File: config.mk
export PLATFORM = asap7
export DESIGN_NAME = datapath_ctrl
export DESIGN_NICKNAME = d
export VERILOG_FILES = /design/src/rtl/dp_ctrl_pkg.sv /design/src/rtl/datapath_ctrl_instr_fifo.sv /design/src/rtl/datapath_ctrl.sv
export SDC_FILE = /design/constraint.sdc
export NUM_CORES = 1
export LEC_CHECK = 0
export BUFFER_PORTS_ARGS = -buffer_cell BUFx2_ASAP7_75t_R
export CAP_MARGIN = 25
export CORE_ASPECT_RATIO = 0.6
export CORE_MARGIN = 1.5
export CORE_UTILIZATION = 30
export CORNER = TC
export CTS_BUF_LIST = BUFx4_ASAP7_75t_R BUFx8_ASAP7_75t_R BUFx16f_ASAP7_75t_R
export CTS_CLUSTER_DIAMETER = 8
export CTS_CLUSTER_SIZE = 12
export DETAILED_ROUTE_END_ITERATION = 6
export SLEW_MARGIN = 40
export SYNTH_ARGS = -nofsm -noshare
export SYNTH_HDL_FRONTEND = slang
export SYNTH_HIERARCHICAL = 1
export SYNTH_MINIMUM_KEEP_SIZE = 0
export SYNTH_SLANG_ARGS = --single-unit
File: constraint.sdc
# times in ps, capacitances in fF
create_clock -name clk -period 350 [get_ports clk]
set_clock_uncertainty 15 [all_clocks]
set_input_delay 52.5 -clock clk [delete_from_list [all_inputs] [get_ports clk]]
set_output_delay 52.5 -clock clk [all_outputs]
set_load 5 [all_outputs]
File: src/rtl/dp_ctrl_pkg.sv
// Shared types and constants for datapath_ctrl: opcodes, condition codes,
// FSM states and instruction field positions.
package dp_ctrl_pkg;

    localparam int unsigned INSTR_W = 11;

    localparam int unsigned OP_MSB   = 10;
    localparam int unsigned OP_LSB   = 8;
    localparam int unsigned RD_MSB   = 7;
    localparam int unsigned RD_LSB   = 6;
    localparam int unsigned RS1_MSB  = 5;
    localparam int unsigned RS1_LSB  = 4;
    localparam int unsigned RS2_MSB  = 3;
    localparam int unsigned RS2_LSB  = 2;
    localparam int unsigned COND_MSB = 1;
    localparam int unsigned COND_LSB = 0;

    localparam logic [2:0] OP_ADD = 3'b000;
    localparam logic [2:0] OP_SUB = 3'b001;
    localparam logic [2:0] OP_AND = 3'b010;
    localparam logic [2:0] OP_OR  = 3'b011;
    localparam logic [2:0] OP_XOR = 3'b100;
    localparam logic [2:0] OP_SLT = 3'b101;
    localparam logic [2:0] OP_SLL = 3'b110;
    localparam logic [2:0] OP_SRL = 3'b111;

    typedef enum logic [1:0] {
        COND_AL = 2'b00,
        COND_EQ = 2'b01,
        COND_NE = 2'b10,
        COND_NV = 2'b11
    } cond_e;

    typedef enum logic [1:0] {
        ST_IDLE = 2'b00,
        ST_LOAD = 2'b01,
        ST_EXEC = 2'b10
    } state_e;

    function automatic logic cond_pass(input cond_e cond, input logic fz, input logic fv);
        logic ok;
        case (cond)
            COND_AL: ok = 1'b1;
            COND_EQ: ok = fz;
            COND_NE: ok = !fz;
            COND_NV: ok = !fv;
            default: ok = 1'b1;
        endcase
        return ok;
    endfunction

endpackage

File: src/rtl/datapath_ctrl_instr_fifo.sv
// instr_fifo: power-of-two circular instruction buffer with a registered
// full flag, so a push is decided purely from occupancy at the clock edge.
module instr_fifo #(
    parameter int unsigned DEPTH = 4,
    parameter int unsigned WIDTH = 11
) (
    input  logic             clk,
    input  logic             rst,
    input  logic             push,
    input  logic             pop,
    input  logic [WIDTH-1:0] din,
    output logic [WIDTH-1:0] dout,
    output logic             full,
    output logic             empty
);

    localparam int unsigned AW = $clog2(DEPTH);
    localparam int unsigned CW = AW + 1;

    logic [WIDTH-1:0] mem_q [DEPTH];
    logic [AW-1:0]    wr_ptr_q, wr_ptr_d;
    logic [AW-1:0]    rd_ptr_q, rd_ptr_d;
    logic [CW-1:0]    count_q, count_d;
    logic             full_q, full_d;
    logic             do_push, do_pop;

    always_comb begin
        do_push  = push && !full_q;
        do_pop   = pop && (count_q != '0);
        wr_ptr_d = do_push ? wr_ptr_q + AW'(1) : wr_ptr_q;
        rd_ptr_d = do_pop  ? rd_ptr_q + AW'(1) : rd_ptr_q;
        count_d  = count_q;
        case ({do_push, do_pop})
            2'b10:   count_d = count_q + CW'(1);
            2'b01:   count_d = count_q - CW'(1);
            default: count_d = count_q;
        endcase
        full_d = (count_d == CW'(DEPTH));
    end

    // full is held high during reset so nothing is accepted before the
    // first edge after release.
    always_ff @(posedge clk or negedge rst) begin
        if (!rst) begin
            wr_ptr_q <= '0;
            rd_ptr_q <= '0;
            count_q  <= '0;
            full_q   <= 1'b1;
        end else begin
            wr_ptr_q <= wr_ptr_d;
            rd_ptr_q <= rd_ptr_d;
            count_q  <= count_d;
            full_q   <= full_d;
        end
    end

    always_ff @(posedge clk) begin
        if (do_push) begin
            mem_q[wr_ptr_q] <= din;
        end
    end

    assign dout  = mem_q[rd_ptr_q];
    assign full  = full_q;
    assign empty = (count_q == '0);

endmodule

File: src/rtl/datapath_ctrl.sv
// datapath_ctrl: buffered IDLE/LOAD/EXEC sequencer driving ALU control and
// register-file ports. Conditional execution enabled by DATAPATH_CTRL_COND_EN.
module datapath_ctrl
    import dp_ctrl_pkg::*;
#(
    parameter int unsigned FIFO_DEPTH = 4
) (
    input  logic               clk,
    input  logic               rst,
    input  logic               instr_valid,
    output logic               instr_ready,
    input  logic [INSTR_W-1:0] instr,
    input  logic               Zero,
    input  logic               Overflow,
    output logic [2:0]         ALUControl,
    output logic [1:0]         addr1,
    output logic [1:0]         addr2,
    output logic [1:0]         addr3,
    output logic               wr,
    output logic               busy,
    output logic               done,
    output logic               skipped,
    output logic               flag_z,
    output logic               flag_v
);

    state_e             state_q, state_d;
    logic [INSTR_W-1:0] ir_q, ir_d;
    logic               flag_z_q, flag_z_d;
    logic               flag_v_q, flag_v_d;
    logic               done_q, done_d;
    logic               skipped_q, skipped_d;
    logic               cond_ok;

    logic               fifo_pop;
    logic               fifo_full;
    logic               fifo_empty;
    logic [INSTR_W-1:0] fifo_dout;

    instr_fifo #(
        .DEPTH (FIFO_DEPTH),
        .WIDTH (INSTR_W)
    ) u_fifo (
        .clk   (clk),
        .rst   (rst),
        .push  (instr_valid),
        .pop   (fifo_pop),
        .din   (instr),
        .dout  (fifo_dout),
        .full  (fifo_full),
        .empty (fifo_empty)
    );

`ifdef DATAPATH_CTRL_COND_EN
    assign cond_ok = cond_pass(cond_e'(ir_q[COND_MSB:COND_LSB]), flag_z_q, flag_v_q);
`else
    logic cond_unused;
    assign cond_unused = ^ir_q[COND_MSB:COND_LSB];
    assign cond_ok     = 1'b1;
`endif

    always_comb begin
        state_d   = state_q;
        ir_d      = ir_q;
        flag_z_d  = flag_z_q;
        flag_v_d  = flag_v_q;
        done_d    = 1'b0;
        skipped_d = 1'b0;
        fifo_pop  = 1'b0;
        wr        = 1'b0;
        case (state_q)
            ST_IDLE: begin
                if (!fifo_empty) begin
                    fifo_pop = 1'b1;
                    ir_d     = fifo_dout;
                    state_d  = ST_LOAD;
                end
            end
            ST_LOAD: state_d = ST_EXEC;
            ST_EXEC: begin
                // cond_ok sees the flags as they stood on entry; the update lands at exit.
                wr = cond_ok;
                if (cond_ok) begin
                    flag_z_d = Zero;
                    flag_v_d = Overflow;
                    done_d   = 1'b1;
                end else begin
                    skipped_d = 1'b1;
                end
                state_d = ST_IDLE;
            end
            default: state_d = ST_IDLE;
        endcase
    end

    always_ff @(posedge clk or negedge rst) begin
        if (!rst) begin
            state_q   <= ST_IDLE;
            ir_q      <= '0;
            flag_z_q  <= 1'b0;
            flag_v_q  <= 1'b0;
            done_q    <= 1'b0;
            skipped_q <= 1'b0;
        end else begin
            state_q   <= state_d;
            ir_q      <= ir_d;
            flag_z_q  <= flag_z_d;
            flag_v_q  <= flag_v_d;
            done_q    <= done_d;
            skipped_q <= skipped_d;
        end
    end

    assign ALUControl  = ir_q[OP_MSB:OP_LSB];
    assign addr1       = ir_q[RS1_MSB:RS1_LSB];
    assign addr2       = ir_q[RS2_MSB:RS2_LSB];
    assign addr3       = ir_q[RD_MSB:RD_LSB];
    assign instr_ready = !fifo_full;
    assign busy        = (state_q != ST_IDLE) || !fifo_empty;
    assign done        = done_q;
    assign skipped     = skipped_q;
    assign flag_z      = flag_z_q;
    assign flag_v      = flag_v_q;

endmodule

# Yosys cells after proc, flatten, opt, wreduce, memory -nomap -nowiden
# Memories as Yosys holds them, arrays and structs flattened. A register that Yosys moved wholly into a read port is not among the register bits.
# Cells that the tools add are included.
# totals
mem_count	1
out_inout_bits	16
mem_bits_rw	44
inputBits	16
latchBits	0
register_bits	13
romBits	0
# memory_table
memory	depth	width	read_ports	rd_ports_with_merged_regs	write_ports	line_no	source
u_fifo.mem_q	4	11	1	1	1	datapath_ctrl_instr_fifo.sv:20	logic [WIDTH-1:0] mem_q [DEPTH];
# op_classes
n_eq_ne	6
div_mod_pow	0
shift	0
reduce_logical	11
n_mux	8
n_addsub	4
bitwise_logic	1
order_cmp	0
n_mul	0
# ops
operator	n
3-bit case mux with 2 select lines	1
1-bit 2-to-1 mux	5
2-bit by 1-bit adder with 2-bit output, second input constant	2
2-bit by 1-bit == test with 1-bit output, second input constant	2
2-bit == test, second input constant	2
2-bit case mux with 2 select lines	1
3-bit by 1-bit adder with 3-bit output, second input constant	1
3-bit == test, second input constant	1
1-bit zero test	3
3-bit zero test	1
3-bit nonzero test	1
3-bit by 1-bit subtractor with 3-bit output, second input constant	1
1-bit logical AND	2
2-bit zero test	1
2-bit 2-to-1 mux	1
2-bit != test, second input constant	1
2-bit AND reduction	1
2-bit nonzero test	1
1-bit logical OR	1
1-bit inverter	1

# Logic depth before layout (Yosys ltp)
# depth
word_depth	7
depth_mapped	11
mapped_depth_nobuf	10

# Cells and area by module
# The synthesis kept the hierarchy.
# by_module_without_submodules
mod	cells_each	area_each_um2	n_inst
instr_fifo	275	35.590	1
datapath_ctrl	62	9.083	1

# Worst setup path after synthesis
# OpenSTA, ideal clock, no wires.
# synth_timing
kind	register to register
start	reg u_fifo.count_q[0]
end	reg u_fifo.full_q, in the netlist u_fifo/full
path_stages_with_launch	11
path_slack_ps	-49.2
arrival_ps	357.2
synth_period_minus_slack_ps	399.2
path_cell_list	DFFASRHQNx1 NAND3x2 INVx5 NOR2x2 INVx1 OR3x1 BUFx6f FAx1 OR2x4 AO21x1 AOI22x1
# synth_via
elab_chain_len	7
# synth_rtl
item	line_no	source
start, declared	datapath_ctrl_instr_fifo.sv:23	logic [CW-1:0] count_q, count_d;
start signal, assigned	datapath_ctrl_instr_fifo.sv:52	count_q <= count_d;
3-bit zero test (*)	datapath_ctrl_instr_fifo.sv:65	assign empty = (count_q == '0);
via fifo_empty	datapath_ctrl.sv:37	logic fifo_empty;
1-bit 2-to-1 mux (*)	datapath_ctrl.sv:73	if (!fifo_empty) begin
1-bit 2-to-1 mux (*)	datapath_ctrl.sv:71	case (state_q)
via fifo_pop	datapath_ctrl.sv:35	logic fifo_pop;
1-bit logical AND (*)	datapath_ctrl_instr_fifo.sv:29	do_pop = pop && (count_q != '0);
2-bit by 1-bit == test with 1-bit output or 2-bit == test (tied branches)	datapath_ctrl_instr_fifo.sv:33	case ({do_push, do_pop})
3-bit case mux with 2 select lines (*)	datapath_ctrl_instr_fifo.sv:33	
3-bit == test (*)	datapath_ctrl_instr_fifo.sv:38	full_d = (count_d == CW'(DEPTH));
via u_fifo.full_d	datapath_ctrl_instr_fifo.sv:24	logic full_q, full_d;
end signal, assigned	datapath_ctrl_instr_fifo.sv:53	full_q <= full_d;
end, declared	datapath_ctrl_instr_fifo.sv:24	
# The timed path passes the listed nets; every way through them passes the cells marked *.
# A chain may end at the register's enable or synchronous reset.

# Final worst setup path
# layout_timing
start	reg u_fifo.count_q[1]
end	reg u_fifo.full_q, in the netlist u_fifo/full
# The elaborated chain is that of the path after synthesis.

==> impl_metrics.json <==
{
  "outcome": "completed",
  "grt_pass1_wl_um": 1110,
  "final.min_clock_period_ps": 346,
  "root_buffer": "BUFx4",
  "req_time_crit_path_ps": 380,
  "cts.clk_slew.worst_paths_ps": 21,
  "min_period_over_period_pct": 98.9,
  "floorplan.die_area_um2": 213,
  "wl_m4_um": 52,
  "critical_path_end_type": "flop",
  "finalHoldWorstSlack_ps": 6.73,
  "cts_resized": 0,
  "average_size_of_a_mapped_cell_um2": 0.133,
  "wirelength_um": 692,
  "drv.max_cap_violation_count": 0,
  "dr.max_layer_used": "M5",
  "floorplan_die_width_um": 17.9,
  "vdd.ir_drop.worst_uv": 5350,
  "ant_nets": 0,
  "transition_at_the_pin_with_the_smallest_max_transition_slack_ps": 109,
  "routabilityCongestion": 0.536,
  "die_height_um": 11.9,
  "num_antenna_cells": 0,
  "final-setup-viol-count": 0,
  "placementRows": 32,
  "final_area_um2": 46.7,
  "max_freq_mhz": 2890,
  "drt_pre_antenna_iters": 3,
  "area_growth_pct": 17.1,
  "wirelength_m2_um": 349,
  "dpl-instance-area_um2": 44.0,
  "crit_type": "reg2reg",
  "arrival_ps": 376,
  "final_cells": 434,
  "grt_usage_pct": 4.15,
  "mean_number_of_vias_per_cell": 5.82,
  "grt_start_max_net_pins": 38,
  "wl_per_cell_um": 1.59,
  "h-tree-depth": 3,
  "yosysWarningCount": 33,
  "final_layout_size_suffix_gt1_share_pct": 30.3,
  "crit_path_max_fanout": 3,
  "final_core_utilization_pct": 36.4,
  "timing.final.max_slew_violations": 0,
  "core_area_um2": 128,
  "vias": 2524,
  "io-pin-count": 32,
  "cellLeakagePower_nw": 33.2,
  "tritoncts": "built",
  "crit_path_start_kind": "flop",
  "drcViolationCount": 0,
  "cts-root-to-sink-buffers": 2,
  "worst_max_slew_margin_expressed_relative_to_the_limit_pct": 65.9,
  "dp_cells": 405,
  "netlist_instances": 299,
  "power.density_nw_per_um2": 25900,
  "num-nets-final": 382,
  "initial_core_util_pct": 31.0,
  "cts.sink_count": 58,
  "port_buffers": 28,
  "cts_buffers": 9,
  "holdCritPathClass": "in2reg",
  "mappedNetlistArea_um2": 39.8,
  "total_power_w": 0.00121,
  "hpwl_um": 506,
  "grt_pass1_vias": 2319,
  "finalHoldViolations": 0,
  "first_iter_violations": 28,
  "setup_repair_after_global_routing_missed_its_margin": "true",
  "m3_wl_um": 271,
  "clk-insertion-delay-late_ps": 61,
  "globalRoute.totalOverflow": 0
}
==> power by group <==
part	switching (W)	internal, W
clock	0.0000725	0.0000702
combinational	0.000308	0.000319
sequential	0.0000684	0.000372
==> critical path, cell delays in order, from the launching register on <==
cell and delay (ps):
DFFASRHQNx1 75, NAND3x2 30, INVx5 11, NOR2x2 12, INVx2 10, OR3x1 38
FAx1 57, OR2x4 40, AO21x1 25, AOI22x1 14
==> metrics by stage <==
| step | TNS [ps] | setup WS [ps] |
|---|---|---|
| global placement | 0 | 2.36 |
| floorplan | -81.2 | -47.8 |
| global route | -9.27 | -9.27 |
| detailed placement | 0 | 3.97 |
| CTS | 0 | 7.00 |
| finish | 0 | 3.72 |
==> area by class of cell <==
class,instances,area [µm²]
clock buffers,11,1.27
clock inverters,5,0.350
fillers,629,81.6
inverters,42,1.91
multi-input cells,177,17.2
flip-flops and latches,58,18.8
well taps,64,1.87
tie cells,23,1.01
repair buffers,54,4.17
==> cells in the final DEF (no fill, tap or decap), drive strengths merged <==
master      n
NAND2      14
AOI22       1
NAND3       3
DFFASRHQN  22
AND3        8
AND2        4
BUF        65
AO21       54
INV        47
NOR2       45
OR3        12
TIELO       1
OR2         1
OA21       16
TIEHI      22
OR4         4
OA211       9
FA          1
OAI21       1
DFFHQN     36
XNOR2       4
==> layer usage <==
| layer | vias up | global-route usage (%) |
|---|---|---|
| M4 | 23 | 2.20 |
| M7 | - | 0 |
| M5 | 0 | 1.28 |
| M2 | 1339 | 10.4 |
| M6 | 0 | 0 |
| M1 | 1063 | - |
| M3 | 99 | 6.59 |
==> sequential cells by signal (all words and copies together), names as in the netlist <==
signal,cells
done,1
flag_v,1
flag_z,1
ir_q,9
state_q,2
u_fifo/count_q,3
u_fifo/full,1
u_fifo/mem_q,36
u_fifo/rd_ptr_q,2
u_fifo/wr_ptr_q,2
==> repair_timing <==
| action | CTS | global route |
|---|---|---|
| setup endpoints to repair | 0 | 1 |
| hold buffers | 2 | 8 |
| setup buffers | 0 | 3 |
| endpoints found under the hold margin | 23 | 15 |
==> worst paths after layout <==
| kind | slack [ps] | startpoint | cells after the start | end |
|---|---|---|---|---|
| hold reg to reg | 53 | u_fifo/mem_q[0][3] | 2 | u_fifo/mem_q[0][3] |
| max in group asynchronous | 253 | rst | 3 | u_fifo/full |
| setup / recovery | 4 | u_fifo/count_q[1] | 9 | u_fifo/full |
| setup reg to reg | 4 | u_fifo/count_q[1] | 9 | u_fifo/full |
| min in group asynchronous | 15 | rst | 3 | u_fifo/wr_ptr_q[0] |
| hold / removal | 7 | instr[5] | 2 | u_fifo/mem_q[2][5] |
No activity file was read; power rests on OpenSTA's default activity.
